<file path="config.mk">
export PLATFORM = asap7
export DESIGN_NAME = spi_transfer_sequencer
export DESIGN_NICKNAME = d
export VERILOG_FILES = /design/src/rtl/spi_transfer_sequencer.sv
export SDC_FILE = /design/constraint.sdc
export NUM_CORES = 1
export LEC_CHECK = 0
export BUFFER_PORTS_ARGS = -buffer_cell BUFx4_ASAP7_75t_R
export CORE_ASPECT_RATIO = 1.4
export CORE_MARGIN = 1
export CORE_UTILIZATION = 55
export CORNER = TC
export DETAILED_ROUTE_END_ITERATION = 10
export HOLD_SLACK_MARGIN = 12.0
export PLACE_DENSITY = 0.87
export SYNTH_ARGS = -nofsm -noshare
export SYNTH_HDL_FRONTEND = slang
export SYNTH_SLANG_ARGS = --single-unit
</file>
<file path="constraint.sdc">
# times in ps, capacitances in fF
create_clock -name CLK100MHZ -period 540 [get_ports CLK100MHZ]
set_input_delay 27 -clock CLK100MHZ [delete_from_list [all_inputs] [get_ports CLK100MHZ]]
set_output_delay 27 -clock CLK100MHZ [all_outputs]
set_load 1 [all_outputs]
</file>
<file path="src/rtl/spi_transfer_sequencer.sv">
// spi_transfer_sequencer
// Sequences one SPI mode-0 transfer of up to DATA_WIDTH bits, MSB first.
// Each state lasts clk_div+1 cycles:
//   CS_SETUP, then SCK_LOW/SCK_HIGH once per bit, then CS_HOLD.
// The outputs feed a registered SPI pin stage.
// Optional feature macro: SPI_READBACK_EN
//   When defined, sdi is shifted into rx_data on every SCK rising phase.
//   When undefined, rx_data is tied to zero and sdi is ignored.
module spi_transfer_sequencer #(
    parameter int NUM_CS     = 1,
    parameter int DATA_WIDTH = 32,
    parameter int DIV_WIDTH  = 8,
    localparam int LEN_W     = $clog2(DATA_WIDTH + 1)
) (
    input  logic                  CLK100MHZ,
    input  logic                  resetn,
    input  logic                  start,
    input  logic [DATA_WIDTH-1:0] tx_data,
    input  logic [LEN_W-1:0]      length,
    input  logic [DIV_WIDTH-1:0]  clk_div,
    input  logic [NUM_CS-1:0]     cs_sel,
    input  logic                  sdi,
    output logic                  busy,
    output logic                  done,
    output logic                  sck_next,
    output logic                  cs_next,
    output logic                  sdo,
    output logic                  slave_en,
    output logic [NUM_CS-1:0]     cs_val,
    output logic [DATA_WIDTH-1:0] rx_data
);

    typedef enum logic [2:0] {
        ST_IDLE     = 3'd0,
        ST_CS_SETUP = 3'd1,
        ST_SCK_LOW  = 3'd2,
        ST_SCK_HIGH = 3'd3,
        ST_CS_HOLD  = 3'd4
    } state_t;

    // Select one bit of a word by a run-time index.
    // A shift is used so the index width need not match the word.
    function automatic logic get_bit(input logic [DATA_WIDTH-1:0] vec,
                                     input logic [LEN_W-1:0]      idx);
        logic [DATA_WIDTH-1:0] sh;
        sh = vec >> idx;
        return sh[0];
    endfunction

    state_t                r_state;
    logic [DIV_WIDTH-1:0]  r_cnt;
    logic [DIV_WIDTH-1:0]  r_div;
    logic [DATA_WIDTH-1:0] r_tx;
    logic [LEN_W-1:0]      r_idx;
    logic                  r_busy;
    logic                  r_done;
    logic                  r_sck;
    logic                  r_cs;
    logic                  r_sdo;
    logic                  r_slave_en;
    logic [NUM_CS-1:0]     r_cs_val;

    logic [LEN_W-1:0]      w_len_clamp;
    logic [LEN_W-1:0]      w_first_idx;
    logic                  w_start_ok;
    logic                  w_cnt_zero;

    // Clamp the requested length and qualify a start request.
    // Also detect the last cycle of the current state.
    always_comb begin
        if (length > LEN_W'(DATA_WIDTH)) begin
            w_len_clamp = LEN_W'(DATA_WIDTH);
        end else begin
            w_len_clamp = length;
        end
        w_first_idx = w_len_clamp - LEN_W'(1);
        w_start_ok  = start && (length != LEN_W'(0));
        w_cnt_zero  = (r_cnt == DIV_WIDTH'(0));
    end

    // Transfer state machine.
    // Every output is registered here, and the dwell counter is
    // reloaded on each state entry.
    always_ff @(posedge CLK100MHZ or negedge resetn) begin
        if (!resetn) begin
            r_state    <= ST_IDLE;
            r_cnt      <= '0;
            r_div      <= '0;
            r_tx       <= '0;
            r_idx      <= '0;
            r_busy     <= 1'b0;
            r_done     <= 1'b0;
            r_sck      <= 1'b0;
            r_cs       <= 1'b0;
            r_sdo      <= 1'b0;
            r_slave_en <= 1'b1;
            r_cs_val   <= '0;
        end else begin
            r_done <= 1'b0;
            case (r_state)
                ST_IDLE: begin
                    if (w_start_ok) begin
                        r_state    <= ST_CS_SETUP;
                        r_cnt      <= clk_div;
                        r_div      <= clk_div;
                        r_tx       <= tx_data;
                        r_idx      <= w_first_idx;
                        r_cs_val   <= cs_sel;
                        r_busy     <= 1'b1;
                        r_cs       <= 1'b1;
                        r_slave_en <= 1'b0;
                        r_sdo      <= get_bit(tx_data, w_first_idx);
                    end else begin
                        r_cnt      <= '0;
                        r_cs_val   <= '0;
                        r_sdo      <= 1'b0;
                        r_sck      <= 1'b0;
                        r_cs       <= 1'b0;
                        r_busy     <= 1'b0;
                        r_slave_en <= 1'b1;
                    end
                end
                ST_CS_SETUP: begin
                    if (w_cnt_zero) begin
                        r_state <= ST_SCK_LOW;
                        r_cnt   <= r_div;
                    end else begin
                        r_cnt <= r_cnt - DIV_WIDTH'(1);
                    end
                end
                ST_SCK_LOW: begin
                    if (w_cnt_zero) begin
                        r_state <= ST_SCK_HIGH;
                        r_cnt   <= r_div;
                        r_sck   <= 1'b1;
                    end else begin
                        r_cnt <= r_cnt - DIV_WIDTH'(1);
                    end
                end
                ST_SCK_HIGH: begin
                    if (w_cnt_zero) begin
                        r_cnt <= r_div;
                        r_sck <= 1'b0;
                        if (r_idx == LEN_W'(0)) begin
                            // Last bit has been clocked out.
                            r_state <= ST_CS_HOLD;
                            r_sdo   <= 1'b0;
                        end else begin
                            r_state <= ST_SCK_LOW;
                            r_idx   <= r_idx - LEN_W'(1);
                            r_sdo   <= get_bit(r_tx, r_idx - LEN_W'(1));
                        end
                    end else begin
                        r_cnt <= r_cnt - DIV_WIDTH'(1);
                    end
                end
                ST_CS_HOLD: begin
                    if (w_cnt_zero) begin
                        r_state    <= ST_IDLE;
                        r_busy     <= 1'b0;
                        r_done     <= 1'b1;
                        r_cs       <= 1'b0;
                        r_slave_en <= 1'b1;
                        r_cs_val   <= '0;
                    end else begin
                        r_cnt <= r_cnt - DIV_WIDTH'(1);
                    end
                end
                default: begin
                    r_state    <= ST_IDLE;
                    r_cnt      <= '0;
                    r_busy     <= 1'b0;
                    r_sck      <= 1'b0;
                    r_cs       <= 1'b0;
                    r_sdo      <= 1'b0;
                    r_slave_en <= 1'b1;
                    r_cs_val   <= '0;
                end
            endcase
        end
    end

`ifdef SPI_READBACK_EN
    logic [DATA_WIDTH-1:0] r_rx;
    logic                  w_rx_clear;
    logic                  w_rx_shift;

    // Receive strobes.
    // Clear on start acceptance; shift on the SCK_LOW to SCK_HIGH edge.
    always_comb begin
        w_rx_clear = (r_state == ST_IDLE) && w_start_ok;
        w_rx_shift = (r_state == ST_SCK_LOW) && w_cnt_zero;
    end

    // Receive shift register.
    // The first received bit ends up in the MSB position of the transfer.
    always_ff @(posedge CLK100MHZ or negedge resetn) begin
        if (!resetn) begin
            r_rx <= '0;
        end else if (w_rx_clear) begin
            r_rx <= '0;
        end else if (w_rx_shift) begin
            r_rx <= (r_rx << 1) | DATA_WIDTH'(sdi);
        end else begin
            r_rx <= r_rx;
        end
    end

    assign rx_data = r_rx;
`else
    logic w_unused_sdi;
    assign w_unused_sdi = sdi;
    assign rx_data      = '0;
`endif

    assign busy     = r_busy;
    assign done     = r_done;
    assign sck_next = r_sck;
    assign cs_next  = r_cs;
    assign sdo      = r_sdo;
    assign slave_en = r_slave_en;
    assign cs_val   = r_cs_val;

endmodule
</file>
<file path="asap7_excerpts/config.mk">
# Excerpt of asap7/config.mk
# A value set with ?= is a default, which the design's own settings replace.
export DONT_USE_CELLS          = *x1p*_ASAP7* *xp*_ASAP7*
export DONT_USE_CELLS          += SDF* ICG*
export IO_PLACER_H             ?= M4
export IO_PLACER_V             ?= M5
export PLACE_DENSITY ?= 0.60
export MIN_ROUTING_LAYER       ?= M2
export MIN_CLK_ROUTING_LAYER   ?= M4
export MAX_ROUTING_LAYER       ?= M7
</file>
<file path="asap7_excerpts/tech.lef">
# Excerpt of asap7/lef/asap7_tech_1x_201209.lef
LAYER M1
  TYPE ROUTING ;
  DIRECTION VERTICAL ;
  PITCH 0.036 ;
  WIDTH 0.018 ;
END M1
LAYER M2
  TYPE ROUTING ;
  DIRECTION HORIZONTAL ;
  WIDTH 0.018 ;
  PITCH 0.045 0.036 ;
END M2
LAYER M3
  TYPE ROUTING ;
  DIRECTION VERTICAL ;
  PITCH 0.036 ;
  WIDTH 0.018 ;
END M3
LAYER M4
  TYPE ROUTING ;
  DIRECTION HORIZONTAL ;
  PITCH 0.048 ;
  WIDTH 0.024 ;
END M4
LAYER M5
  TYPE ROUTING ;
  DIRECTION VERTICAL ;
  PITCH 0.048 ;
  WIDTH 0.024 ;
END M5
LAYER M6
  TYPE ROUTING ;
  DIRECTION HORIZONTAL ;
  PITCH 0.064 ;
  WIDTH 0.032 ;
END M6
LAYER M7
  TYPE ROUTING ;
  DIRECTION VERTICAL ;
  PITCH 0.064 ;
  WIDTH 0.032 ;
  TYPE ROUTING ;
  DIRECTION VERTICAL ;
END M7
# Excerpt of asap7/lef/asap7sc7p5t_28_R_1x_220121a.lef
SITE asap7sc7p5t
  CLASS CORE ;
  SIZE 0.054 BY 0.270 ;
END asap7sc7p5t
</file>
<file path="asap7_excerpts/setRC.tcl">
# Excerpt of asap7/setRC.tcl
# kohm/um and fF/um, for estimates until the routed wires are extracted.
set_layer_rc -layer M2 -resistance 4.62311E-02 -capacitance 1.84542E-01
set_layer_rc -layer M3 -resistance 3.63251E-02 -capacitance 1.53955E-01
set_layer_rc -layer M4 -resistance 2.03083E-02 -capacitance 1.89434E-01
set_layer_rc -layer M5 -resistance 1.93005E-02 -capacitance 1.71593E-01
set_layer_rc -layer M6 -resistance 1.18619E-02 -capacitance 1.76146E-01
set_layer_rc -layer M7 -resistance 1.25311E-02 -capacitance 1.47030E-01
set_wire_rc -signal -resistance 3.23151E-02 -capacitance 1.73323E-01
set_wire_rc -clock -resistance 5.13971E-02 -capacitance 1.44549E-01
</file>
<file path="asap7_excerpts/cells.lib">
/* An excerpt, not the whole library; the values are those that the flow read. It holds, for a
   selection of cell families, the type with the most total area after synthesis of the first run.
   It also covers part of the worst setup path after layout of the first run. Some of that path's
   arcs have their delay table, with only the index points near the path's slews and loads. Of an
   arc's conditions, only those that set its delay on the path are kept. Units and nominal
   conditions, the same in each file, are given once. Other cells, attributes and tables are
   omitted. */
/* asap7/lib/NLDM/asap7sc7p5t_AO_RVT_TT_nldm_211120.lib.gz */
library (asap7sc7p5t_AO_RVT_TT_nldm_211120) {
  delay_model : table_lookup;
  capacitive_load_unit (1,ff);
  leakage_power_unit : "1pW";
  time_unit : "1ps";
  voltage_unit : "1V";
  nom_temperature : 25;
  nom_voltage : 0.7;
  operating_conditions (PVT_0P7V_25C) {
    process : 1;
    temperature : 25;
    voltage : 0.7;
  }
  lu_table_template (delay_template_7x7_x1) {
    variable_1 : input_net_transition;
    variable_2 : total_output_net_capacitance;
  }
  cell (AO21x1_ASAP7_75t_R) {
    area : 0.08748;
    leakage_power () {
      value : 121.333;
    }
    pin (Y) {
      direction : output;
      function : "(A1 * A2) + (B)";
      timing () {
        related_pin : "A1";
        timing_sense : positive_unate;
        timing_type : combinational;
        cell_rise (delay_template_7x7_x1) {
          index_1 ("80, 160");
          index_2 ("2.88, 5.76");
          values ( \
            "37.3384, 48.9916", \
            "43.7867, 55.4541" \
          );
        }
      }
    }
    pin (A1) {
      direction : input;
      capacitance : 0.556025;
    }
    pin (A2) {
      direction : input;
      capacitance : 0.57002;
    }
    pin (B) {
      direction : input;
      capacitance : 0.570737;
    }
  }
}
/* asap7/lib/NLDM/asap7sc7p5t_INVBUF_RVT_TT_nldm_220122.lib.gz */
library (asap7sc7p5t_INVBUF_RVT_TT_nldm_211120) {
  lu_table_template (delay_template_7x7_x1) {
    variable_1 : input_net_transition;
    variable_2 : total_output_net_capacitance;
  }
  cell (BUFx2_ASAP7_75t_R) {
    area : 0.0729;
    leakage_power () {
      value : 136.426;
    }
    pin (Y) {
      direction : output;
      function : "A";
    }
    pin (A) {
      direction : input;
      capacitance : 0.534279;
    }
  }
  cell (INVx2_ASAP7_75t_R) {
    area : 0.05832;
    pin (Y) {
      direction : output;
      function : "!A";
      timing () {
        related_pin : "A";
        timing_sense : negative_unate;
        timing_type : combinational;
        cell_fall (delay_template_7x7_x1) {
          index_1 ("40, 80");
          index_2 ("2.88, 5.76");
          values ( \
            "17.2747, 24.2315", \
            "22.9061, 32.6405" \
          );
        }
      }
    }
    pin (A) {
      direction : input;
      capacitance : 1.19281;
    }
  }
}
/* asap7/lib/NLDM/asap7sc7p5t_OA_RVT_TT_nldm_211120.lib.gz */
library (asap7sc7p5t_OA_RVT_TT_nldm_211120) {
  lu_table_template (delay_template_7x7_x1) {
    variable_1 : input_net_transition;
    variable_2 : total_output_net_capacitance;
  }
  cell (OA211x2_ASAP7_75t_R) {
    area : 0.11664;
    pin (Y) {
      direction : output;
      function : "(A1 * B * C) + (A2 * B * C)";
      timing () {
        related_pin : "B";
        timing_sense : positive_unate;
        timing_type : combinational;
        when : "(A1 * A2 * C)";
        cell_fall (delay_template_7x7_x1) {
          index_1 ("10, 20");
          index_2 ("1.44, 2.88, 5.76");
          values ( \
            "36.8354, 40.8781, 47.2683", \
            "40.1358, 44.159, 50.5925" \
          );
        }
      }
    }
    pin (A1) {
      direction : input;
      capacitance : 0.488092;
    }
    pin (A2) {
      direction : input;
      capacitance : 0.516908;
    }
    pin (B) {
      direction : input;
      capacitance : 0.393812;
    }
    pin (C) {
      direction : input;
      capacitance : 0.404454;
    }
  }
}
/* asap7/lib/NLDM/asap7sc7p5t_SEQ_RVT_TT_nldm_220123.lib */
library (asap7sc7p5t_SEQ_RVT_TT_nldm_220123) {
  cell (DFFASRHQNx1_ASAP7_75t_R) {
    area : 0.37908;
    leakage_power () {
      value : 288.555;
    }
    pin (QN) {
      direction : output;
      function : "IQN";
    }
    pin (CLK) {
      direction : input;
      capacitance : 0.462899;
    }
    pin (D) {
      direction : input;
      capacitance : 0.561679;
    }
    pin (RESETN) {
      direction : input;
      capacitance : 0.73979;
    }
    pin (SETN) {
      direction : input;
      capacitance : 1.07945;
    }
    ff (IQN,IQNN) {
      clear : "!SETN";
      clocked_on : "CLK";
      next_state : "!D";
      preset : "!RESETN";
    }
  }
}
/* asap7/lib/NLDM/asap7sc7p5t_SIMPLE_RVT_TT_nldm_211120.lib.gz */
library (asap7sc7p5t_SIMPLE_RVT_TT_nldm_211120) {
  lu_table_template (delay_template_7x7_x1) {
    variable_1 : input_net_transition;
    variable_2 : total_output_net_capacitance;
  }
  cell (AND3x1_ASAP7_75t_R) {
    area : 0.08748;
    pin (Y) {
      direction : output;
      function : "(A * B * C)";
      timing () {
        related_pin : "C";
        timing_sense : positive_unate;
        timing_type : combinational;
        cell_rise (delay_template_7x7_x1) {
          index_1 ("20, 40, 80");
          index_2 ("2.88, 5.76, 11.52, 23.04");
          values ( \
            "36.2138, 48.0218, 70.8849, 116.319", \
            "39.3041, 51.1692, 74.0579, 119.489", \
            "43.9505, 56.0574, 79.0223, 124.483" \
          );
        }
      }
    }
    pin (A) {
      direction : input;
      capacitance : 0.589755;
    }
    pin (B) {
      direction : input;
      capacitance : 0.553015;
    }
    pin (C) {
      direction : input;
      capacitance : 0.55229;
    }
  }
  cell (NOR2x1_ASAP7_75t_R) {
    area : 0.08748;
    leakage_power () {
      value : 82.0628;
    }
    pin (Y) {
      direction : output;
      function : "(!A * !B)";
    }
    pin (A) {
      direction : input;
      capacitance : 1.00136;
    }
    pin (B) {
      direction : input;
      capacitance : 1.01718;
    }
  }
}
</file>
# Word-level counts from Yosys, hierarchy flattened
# Cells that the tools add are included.
# classes
add_sub_neg,3
order_cmp,1
n_eq_ne,12
shift,2
n_mux,32
bitwise,3
reduce_logical,15
# ops
operator,n
$shr A32 B6 Y1,2
$mux W6,4
$mux W8,3
$pmux W8 S3,1
$mux W3,6
$ne A2 B2 Y1 const B,8
$pmux W3 S5,1
$pmux W1 S3,4
$pmux W6 S2,1
$sub A6 B1 Y6 const B,2
$mux W1,11
$logic_not A8 Y1,1
$reduce_and A4 Y1,2
$sub A8 B1 Y8 const B,1
$eq A3 B2 Y1 const B,2
$gt A6 B6 Y1 const B,1
$logic_not A6 Y1,1
$reduce_and A2 Y1,3
$reduce_bool A6 Y1,1
$reduce_or A3 Y1,2
$reduce_and A5 Y1,1
$pmux W1 S4,1
$eq A3 B1 Y1 const B,1
$eq A3 B3 Y1 const B,1
other kinds (5),7
# word_totals
reg_bits,63
in_bits,51
out_inout_bits,39
word_cells,79

# Depth between registers and ports, before layout
# Gate-level depths: netlist of the first run.
# depth
ltp_word,6
depth_mapped,8
mapped_depth_nobuf,7

# Worst setup path after synthesis of the first run
# OpenSTA, ideal clock, no wires.
# synth_path
path_kind,register to register
startpoint,register r_cnt[0]
endpoint,register r_idx[0]
setup_time_ps,8.5
t_arrival_ps,308.3
required_time_ps,531.5
setup_slack_ps,223.2
path_stages_with_launch,8
n_path_buf,0
synth_period_minus_slack_ps,316.8
path_cell_list,DFFASRHQNx1 -> AND4x1 -> AND3x1 -> AND3x1 -> AO21x1 -> INVx2 -> OR3x1 -> OA211x2
# synth_between
elab_chain_cells,3
# synth_lines
item,line_no,rtl
"start, declared",51,logic [DIV_WIDTH-1:0] r_cnt;
"start signal, assigned",104,r_cnt <= clk_div;
"start signal, assigned",126,r_cnt <= r_div;
"start signal, assigned",128,r_cnt <= r_cnt - DIV_WIDTH'(1);
$logic_not A8 Y1,78,w_cnt_zero = (r_cnt == DIV_WIDTH'(0));
$ne A2 B2 Y1 (no source line),n/a,
$reduce_and A4 Y1 (no source line),n/a,
"end signal, assigned",107,r_idx <= w_first_idx;
"end signal, assigned",150,r_idx <= r_idx - LEN_W'(1);
"end, declared",54,logic [LEN_W-1:0] r_idx;
# No other way between the ends.
# A chain may end at the register's enable or synchronous reset.

# Final worst setup path of the first run
# Ends and elaborated chain as after synthesis.

# The excerpt's cells in the synthesized netlist of the first run
# synth_cells_by_type
lib_cell,n,total_area_um2
DFFASRHQNx1,63,23.882
AO21x1,57,4.986
NOR2x1,47,4.112
BUFx2,47,3.426
OA211x2,11,1.283
AND3x1,14,1.225
INVx2,1,0.058
types not in the excerpt (32),171,18.094
total,411,57.066

# Cell delays on the worst setup path of the routed design of the first run
# With extracted wires. A load is pins plus wire; the timer also models wire resistance, so a delay can differ from the table's value at that load.
# layout_path_start
path_kind,register to register
launch_clk_at_ps,62.4
# layout_path_arcs
lib_cell,arc,edge_in_out,input_wire_delay_ps,input_slew_ps,fanout,output_load_fF,arc_delay_ps,t_out_ps
DFFASRHQNx1,CLK->QN,rise->rise,0.0,22.8,5,4.03,76.4,138.8
AND4x1,A->Y,rise->rise,0.2,50.3,3,2.69,47.4,186.4
AND3x1,C->Y,rise->rise,0.2,32.5,4,3.31,39.7,226.3
AND3x1,C->Y,rise->rise,0.5,36.0,15,14.29,83.2,309.9
AO21x1,A1->Y,rise->rise,2.9,136.5,7,4.98,50.0,362.8
INVx2,A->Y,rise->fall,0.7,50.4,5,3.83,21.1,384.6
OR3x1,C->Y,fall->fall,0.5,25.4,1,0.50,31.1,416.1
OA211x2,B->Y,fall->fall,0.0,12.7,1,0.60,35.4,451.5
# layout_path_end
t_arrival_ps,451.6
required_time_ps,596.6
setup_slack_ps,145.0

==> results.toml, run 1 <==
[run_status]
status = "finished, final reports clean"

[clocking]
cts.clk_slew.worst_paths_ps = 23
hold_buffers = 82
cts_sinks = 63
clk_latency_ps = 63
clock-root-buffer = "BUFx4"
numCtsBuffers = 9
post-cts-setup-buffers = 0
cts_tree = "done"
h-tree-depth = 3
cts_buffer_depth = 2
cts_resized = 0

[logic_synthesis]
synth_compound_area_frac = 0.2580
synth_warnings = 1
synthSimpleGateAreaFrac = 0.2103
ys_types = 39
synth_comb_area_leader = "compound AO/OA/AOI/OAI gates"
synth.area.top_cells = "DFFASRHQNx1 (42%), AO21x1 (8.7%), NOR2x1 (7.2%)"
synthAdderAreaFrac = 0
synth_area_leader_cell = "DFFASRHQNx1"
synth_cells = 411
synthArstFlopShare = 1.000
yosys_register_bits = 63
syn_avg_cell_area_um2 = 0.1388
syn_area_um2 = 57.07
synth_xor_area_frac = 0.02248
ys.flop_type = "DFFASRHQNx1"
yosysTopAreaCellShare = 0.4185
yosysSeqAreaShare = 0.4185

[layout]
drive_above_1_share = 0.3624
regArea_um2 = 23.88
diodes = 0
layout.nets = 653
multi_input_comb_area_um2 = 28.01
final_cell_mix = "BUFx2 (84), BUFx4 (65), DFFASRHQNx1 (63), TIEHIx1 (63), AO21x1 (57)"
nFillCells = 482
area.growth.synth_to_final_pct = 28.10
final_common_cell = "BUFx2"

[worst_setup_path]
worstPathCellList = "AND4x1, AND3x1, AND3x1, AO21x1, INVx2, OR3x1, OA211x2"
crit_slowest_cell = "AND3x1"
required_ps = 597
crit_top_cell = "AND3x1"
cp.arrival_ps = 452
cpPeakStageDelay_ps = 83
critPathTopFamily = "simple AND/OR/NAND/NOR gates"
end_kind = "flip-flop"
cp_num_buf_inv = 1
path_class = "flip-flop to flip-flop"
cp-start-kind = "flip-flop"
cp_max_fo = 15

[floorplan]
die_y_um = 14.05
top_level_ports = 90
start_util = 0.5630
core_um2 = 101.4
dieArea_um2 = 149.1
die_x_um = 10.61
core.rowCount = 44

[timing]
fmax_ghz = 2.532
finalCriticalPeriod_ps = 395.0
fin_crit_sh = 0.7314
maxSlewHeadroom = 0.5196
rsz0062_at_grt = "no"
hold_viol = 0
drv_slew = 0
tightestPinTransition_ps = 153.7
finClkSkew_ps = 4.639
setup_viol = 0
tns_ps = 0

[run]
max_cap_violations = 0

[global_routing]
grt_max_degree = 56
grt_pass1_vias = 4471
grt.overflow.total = 0
grt_usage = 0.1125
grt_pass1_wl_mm = 2.139

[place]
dp_hpwl_um = 921.4
gp_congestion = 0.5779
port_buffers = 56

[power]
power_mw = 0.7282
powerDensity_nw_per_um2 = 9961
leakagePower_nw = 48.58
max-vdd-ir-drop_v = 0.002475

[routing]
ant_nets = 0
routed_wl_mm = 1.335
first_iter_violations = 173
vias = 4642
drt-pass1-iter-count = 4
drc_errors = 0
vias_per_cell = 6.679
routedWlPerCell_um = 1.921

[worst_hold_path]
hp-class = "primary input to flip-flop"
==> worst register-to-register path, stage by stage, from the launching register on <==
cell and delay (ps):
DFFASRHQNx1 76, AND4x1 48, AND3x1 40, AND3x1 84, AO21x1 53, INVx2 22, OR3x1 32, OA211x2 35
==> final timing paths <==
| kind | cells after the start | from | slack (ps) | to |
|---|---|---|---|---|
| setup / recovery | 7 | r_cnt[0] | 145 | r_idx[0] |
| hold / removal | 4 | clk_div[1] | 17 | r_div[1] |
| setup reg to reg | 7 | r_cnt[0] | 145 | r_idx[0] |
| hold reg to reg | 1 | r_tx[30] | 57 | r_tx[30] |
| max in group asynchronous | 5 | resetn | 411 | sdo |
| min in group asynchronous | 4 | resetn | 20 | r_cnt[5] |
==> per-stage QoR <==
stage	instances	setup WS (ps)	instance area, um^2	utilization	hold slack [ps]
global route	695	132.6	73.10	0.7212	16.70
floorplan	504	223.2	61.13	-	0.3324
global placement	597	157.5	65.52	0.6464	56.44
finish	695	145.0	73.10	0.7212	16.57
detailed placement	597	153.8	65.52	0.6464	57.14
CTS	695	148.0	73.10	0.7212	16.53
==> metal layers <==
layer / vias up / GRT usage / wire, um
M1: 1704 / - / -
M2: 2515 / 0.2166 / 388
M3: 353 / 0.2508 / 740
M4: 70 / 0.03503 / 140
M5: 0 / 0.04331 / 65
M6: 0 / 0 / 0
M7: - / 0 / 0
==> final cells by class <==
cell class	count	share of cell area
multi-input cells	270	0.3831
clock buffers	12	0.01695
repair buffers	140	0.1623
clock inverters	4	0.004986
flip-flops and latches	63	0.3267
well taps	88	0.03510
inverters	23	0.01396
tie cells	95	0.05684
==> where the power goes <==
| group | switching, mW | internal [mW] | leakage [nW] | total [mW] |
|---|---|---|---|---|
| logic | 0.154 | 0.189 | 35.9 | 0.343 |
| registers | 0.0623 | 0.227 | 10.8 | 0.289 |
| clock network | 0.0531 | 0.0434 | 1.88 | 0.0965 |
| total | 0.269 | 0.459 | 48.6 | 0.728 |
==> synth_stat cells (2+ instances only) <==
cell,count
DFFASRHQNx1,63
AO211x2,2
OA211x2,11
INVx1,22
NAND2x1,21
BUFx6f,2
AO32x1,11
XOR2x2,3
OR2x2,6
AND4x1,4
AND5x1,2
OA22x2,2
XNOR2x2,5
AO221x1,4
OR4x1,3
BUFx2,47
OAI21x1,6
AND3x1,14
AOI211x1,4
OAI22x1,4
AO22x1,10
AND2x2,19
AO222x2,4
AO21x1,57
NOR2x1,47
OA21x2,7
AOI21x1,5
NOR3x1,2
OR3x1,11
BUFx3,4
==> flip-flops by register name, indices dropped and copies added (netlist names) <==
| register | cells |
|---|---|
| r_tx | 32 |
| r_cnt | 8 |
| r_div | 8 |
| r_idx | 6 |
| r_state | 3 |
| cs_next | 1 |
| cs_val | 1 |
| done | 1 |
| sck_next | 1 |
| sdo | 1 |
| slave_en | 1 |
==> cell families after synthesis <==
| group | count (synthesis) |
|---|---|
| DFF | 63 |
| other | 2 |
| buffers and inverters | 76 |
| AOI/OAI and AO/OA | 130 |
| and+or+nand+nor | 132 |
| xor gates and xnor gates | 8 |
Power figures use the tool's default switching activity.
==> run 2: changes to the inputs <==
==> constraint.sdc (replaced) <==
# times in ps, capacitances in fF
create_clock -name CLK100MHZ -period 373 [get_ports CLK100MHZ]
set_input_delay 18.65 -clock CLK100MHZ [delete_from_list [all_inputs] [get_ports CLK100MHZ]]
set_output_delay 18.65 -clock CLK100MHZ [all_outputs]
set_load 1 [all_outputs]
==> run 2 against run 1 <==
Utilization grew 1.4 points. Sequential share of layout area shrank 0.64 points. Via count grew 1.1%. Clock power grew 64%. Critical path type unchanged. Largest cell class unchanged. Largest power group unchanged.
==> results.toml, run 2 (synthesis gave the netlist of run 1 again) <==
[timing]
setup_viol = 0
fin_crit_sh = 0.9177
drv_slew = 0
finalCriticalPeriod_ps = 342.3
timing.final.ws_setup_ps = 30.69
finClkSkew_ps = 3.743
rsz0062_at_grt = "no"
worst_hold_slack_ps = 16.81
fmax_ghz = 2.921
maxSlewHeadroom = 0.5749
tns_ps = 0
tightestPinTransition_ps = 136.0
hold_viol = 0

[routing]
drt-pass1-iter-count = 3
routed_wl_mm = 1.358
first_iter_violations = 108
routedWlPerCell_um = 1.918
ant_nets = 0
drc_errors = 0
vias = 4694
vias_per_cell = 6.630

[layout]
drive_above_1_share = 0.3758
layout.nets = 666
final_area_um2 = 74.56
largest_registers = "r_tx: 32 flops, r_cnt: 8 flops, r_div: 8 flops"
largest_reg_flops = 32
final_common_cell = "BUFx2"
area.growth.synth_to_final_pct = 30.66
top_register = "r_tx"
final_cell_mix = "BUFx2 (89), BUFx4 (65), DFFASRHQNx1 (63), TIEHIx1 (63), AO21x1 (57)"
diodes = 0

[worst_setup_path]
path_class = "flip-flop to flip-flop"
required_ps = 428
ff2ff_setup_slack_ps = 31
worstPathCellList = "AND4x1, AND3x1, AND3x1, AO21x1, INVx2, OR3x1, OA211x2"
critPathTopFamily = "simple AND/OR/NAND/NOR gates"
cp_num_buf_inv = 1
crit_top_cell = "AND3x1"
r2r_cells = 7
cpPeakStageDelay_ps = 73
cp.arrival_ps = 398
path_depth = 7
cp_max_fo = 7
end_kind = "flip-flop"
cp-start-kind = "flip-flop"
crit_slowest_cell = "DFFASRHQNx1"

[place]
port_buffers = 56
gp_congestion = 0.5782
place_ws_ps = 38.13
dp_hpwl_um = 931.3
place_area_um2 = 66.28

[global_routing]
grt.overflow.total = 0
grt_max_degree = 63
grt_pass1_wl_mm = 2.163
grt_pass1_vias = 4573
grt_usage = 0.1138

[clocking]
post-cts-setup-buffers = 0
clk_latency_ps = 62
cts.clk_slew.worst_paths_ps = 22
cts_tree = "done"
cts_buffer_depth = 2
h-tree-depth = 3
numCtsBuffers = 9
clock-root-buffer = "BUFx4"
cts_sinks = 63
hold_buffers = 85

[run]
max_cap_violations = 0

[power]
leakagePower_nw = 50.90
max-vdd-ir-drop_v = 0.004026
powerDensity_nw_per_um2 = 14610

[floorplan]
start_util = 0.5630
die_y_um = 14.05
dieArea_um2 = 149.1
die_x_um = 10.61
core_um2 = 101.4
top_level_ports = 90
core.rowCount = 44

[worst_hold_path]
hp-class = "primary input to flip-flop"
worstHoldPathCells = 4

[run_status]
status = "finished, final reports clean"
## run 2: per-layer routing
metal	global-route usage	wire [um]	vias up
M4	0.03503	150	61
M2	0.2105	383	2521
M3	0.2649	762	382
M5	0.03800	61	0
M1	-	-	1730
M6	0	0	0
M7	0	0	-
## run 2: where the power goes
part | switching (mW) | total, mW | internal [mW]
Combinational | 0.227 | 0.508 | 0.282
Sequential | 0.0946 | 0.423 | 0.328
Clock | 0.0724 | 0.158 | 0.0857
## run 2: path summary, 6_finish.rpt
check / end / startpoint
max: r_idx[0] / r_cnt[1]
min: r_cnt[4] / clk_div[4]
max reg2reg: r_idx[0] / r_cnt[1]
min reg2reg: r_div[1] / r_div[1]
max in group asynchronous: r_tx[27] / resetn
min in group asynchronous: slave_en / resetn
## run 2: worst register-to-register path: cells and delay by family, from the launching register on
family / cells / stage delay [ps]
AO/OA/AOI/OAI: 2 / 77
buffers and inverters: 1 / 22
AND/OR/NAND/NOR: 4 / 165
flip-flops: 1 / 73
## run 2: cell type report
type                       instances  area (um^2)
sequential                        63        23.88
clock buffer                      15        1.750
clock inverter                     1      0.08748
timing repair buffer             153        13.09
tie                               95        4.155
fill                             492        26.80
multi-input combinational        270        28.01
tap                               88        2.566
inverter                          23        1.021
## run 2: stage by stage
| step | power, mW | std cells | utilization |
|---|---|---|---|
| global route | 1.122 | 708 | 0.7356 |
| detailed placement | 0.9087 | 605 | 0.6539 |
| finish | 1.089 | 708 | 0.7356 |
| floorplan | 0.8284 | 504 | - |
| CTS | 1.078 | 706 | 0.7342 |
| global placement | 0.8992 | 605 | 0.6539 |
==> run 3: changes to the inputs <==
--- a/config.mk
+++ b/config.mk
@@ -6,7 +6,7 @@
 export NUM_CORES = 1
 export LEC_CHECK = 0
 export BUFFER_PORTS_ARGS = -buffer_cell BUFx4_ASAP7_75t_R
-export CORE_ASPECT_RATIO = 1.4
+export CORE_ASPECT_RATIO = 0.8
 export CORE_MARGIN = 1
 export CORE_UTILIZATION = 55
 export CORNER = TC
==> run 3 against run 2 <==
Worst setup slack worse by 7.0 ps. Worst hold slack worse by 4.3 ps. Maximum frequency is 2.0% lower. First-iteration DRC count is 80% higher. Critical path depth stayed put. Combinational power is 0.8% higher. Critical endpoint unchanged.
==> results.toml, run 3 (synthesis gave the netlist of run 1 again) <==
[timing]
fmax_ghz = 2.863
finalCriticalPeriod_ps = 349.3
tightestPinTransition_ps = 156.2
hold_viol = 0
tns_ps = 0
fin_crit_sh = 0.9364
timing.final.ws_setup_ps = 23.72
maxSlewHeadroom = 0.5117
setup_viol = 0
rsz0062_at_grt = "no"
finClkSkew_ps = 5.165
drv_slew = 0

[place]
place_ws_ps = 37.36
port_buffers = 56
gp_congestion = 0.6544
dp_hpwl_um = 922.1
place_area_um2 = 65.41

[clocking]
clock-root-buffer = "BUFx4"
cts.clk_slew.worst_paths_ps = 23
hold_buffers = 85
cts_sinks = 63
numCtsBuffers = 9
cts_tree = "done"
clk_latency_ps = 63
cts_buffer_depth = 2
h-tree-depth = 3
post-cts-setup-buffers = 0

[worst_hold_path]
hp-class = "primary input to flip-flop"

[routing]
ant_nets = 0
routed_wl_mm = 1.391
vias = 4821
drc_errors = 0
drt-pass1-iter-count = 4
routedWlPerCell_um = 2.040
first_iter_violations = 194
vias_per_cell = 7.069

[worst_setup_path]
cp_max_fo = 7
crit_slowest_cell = "DFFASRHQNx1"
critPathTopFamily = "simple AND/OR/NAND/NOR gates"
required_ps = 430
cp-start-kind = "flip-flop"
cpPeakStageDelay_ps = 78
path_class = "flip-flop to flip-flop"
cp_num_buf_inv = 1
crit_top_cell = "AND3x1"
end_kind = "flip-flop"
cp.arrival_ps = 406
worstPathCellList = "AND4x1, AND3x1, AND3x1, AO21x1, INVx2, OR3x1, OA211x2"

[layout]
nFillCells = 435
multi_input_comb_area_um2 = 28.01
drive_above_1_share = 0.3718
layout.nets = 662
regArea_um2 = 23.88
final_area_um2 = 73.70
diodes = 0
final_cell_mix = "BUFx2 (85), BUFx4 (65), DFFASRHQNx1 (63), TIEHIx1 (63), AO21x1 (57)"
largest_reg_flops = 32
final_common_cell = "BUFx2"
largest_registers = "r_tx: 32 flops, r_cnt: 8 flops, r_div: 8 flops"
top_register = "r_tx"
area.growth.synth_to_final_pct = 29.15

[global_routing]
grt_usage = 0.1175
grt.overflow.total = 0
grt_pass1_vias = 4477
grt_max_degree = 63
grt_pass1_wl_mm = 2.208

[floorplan]
die_x_um = 13.39
top_level_ports = 90
core_um2 = 101.0
dieArea_um2 = 148.7
start_util = 0.5648
die_y_um = 11.11
core.rowCount = 33

[power]
leakagePower_nw = 50.62
powerDensity_nw_per_um2 = 14850
max-vdd-ir-drop_v = 0.003784

[run]
max_cap_violations = 0

[run_status]
status = "finished, final reports clean"
run 3: cell count changes in the layout (fill, tap and decap cells not counted), sizes merged:
cell,before,now
BUF,168,164
run 3: layout make-up:
class	count	area share
inverter	23	0.01385
multi-input combinational	270	0.3800
sequential	63	0.3240
tap	66	0.02611
tie	95	0.05638
clock buffer	15	0.02611
timing repair buffer	149	0.1725
clock inverter	1	0.0009891
run 3: routing by layer:
layer	global-route usage	vias to the layer above	wire length (um)
M1	-	1722	-
M2	0.2607	2506	431
M3	0.2318	512	669
M4	0.03932	81	218
M5	0.04527	0	72
M6	0	0	0
M7	0	-	0
run 3: final timing paths:
path,from,to,slack (ps),cells after the start
setup / recovery,r_cnt[0],r_idx[0],24,7
hold / removal,tx_data[18],r_tx[18],13,4
setup reg to reg,r_cnt[0],r_idx[0],24,7
hold reg to reg,r_tx[30],r_tx[30],58,1
max in group asynchronous,resetn,r_tx[3],272,6
min in group asynchronous,resetn,slave_en,29,6
run 3: worst register-to-register path, stage delays in order (launching register included):
cell and delay (ps):
DFFASRHQNx1 78, AND4x1 49, AND3x1 40, AND3x1 45, AO21x1 42, INVx2 22
OR3x1 31, OA211x2 35
run 3: per-stage QoR:
stage / util / hold WS [ps] / cells / total power, mW
finish: 0.7294 / 12.56 / 682 / 1.094
global route: 0.7294 / 12.96 / 682 / 1.124
CTS: 0.7294 / 14.11 / 682 / 1.080
detailed placement: 0.6473 / 51.68 / 581 / 0.8999
global placement: 0.6473 / 51.39 / 581 / 0.8909
floorplan: - / -8.018 / 504 / 0.8284
run 3: report_power, final:
part	switching [mW]	internal, mW
registers	0.0859	0.328
logic	0.235	0.277
clock network	0.0726	0.0958
total	0.393	0.701
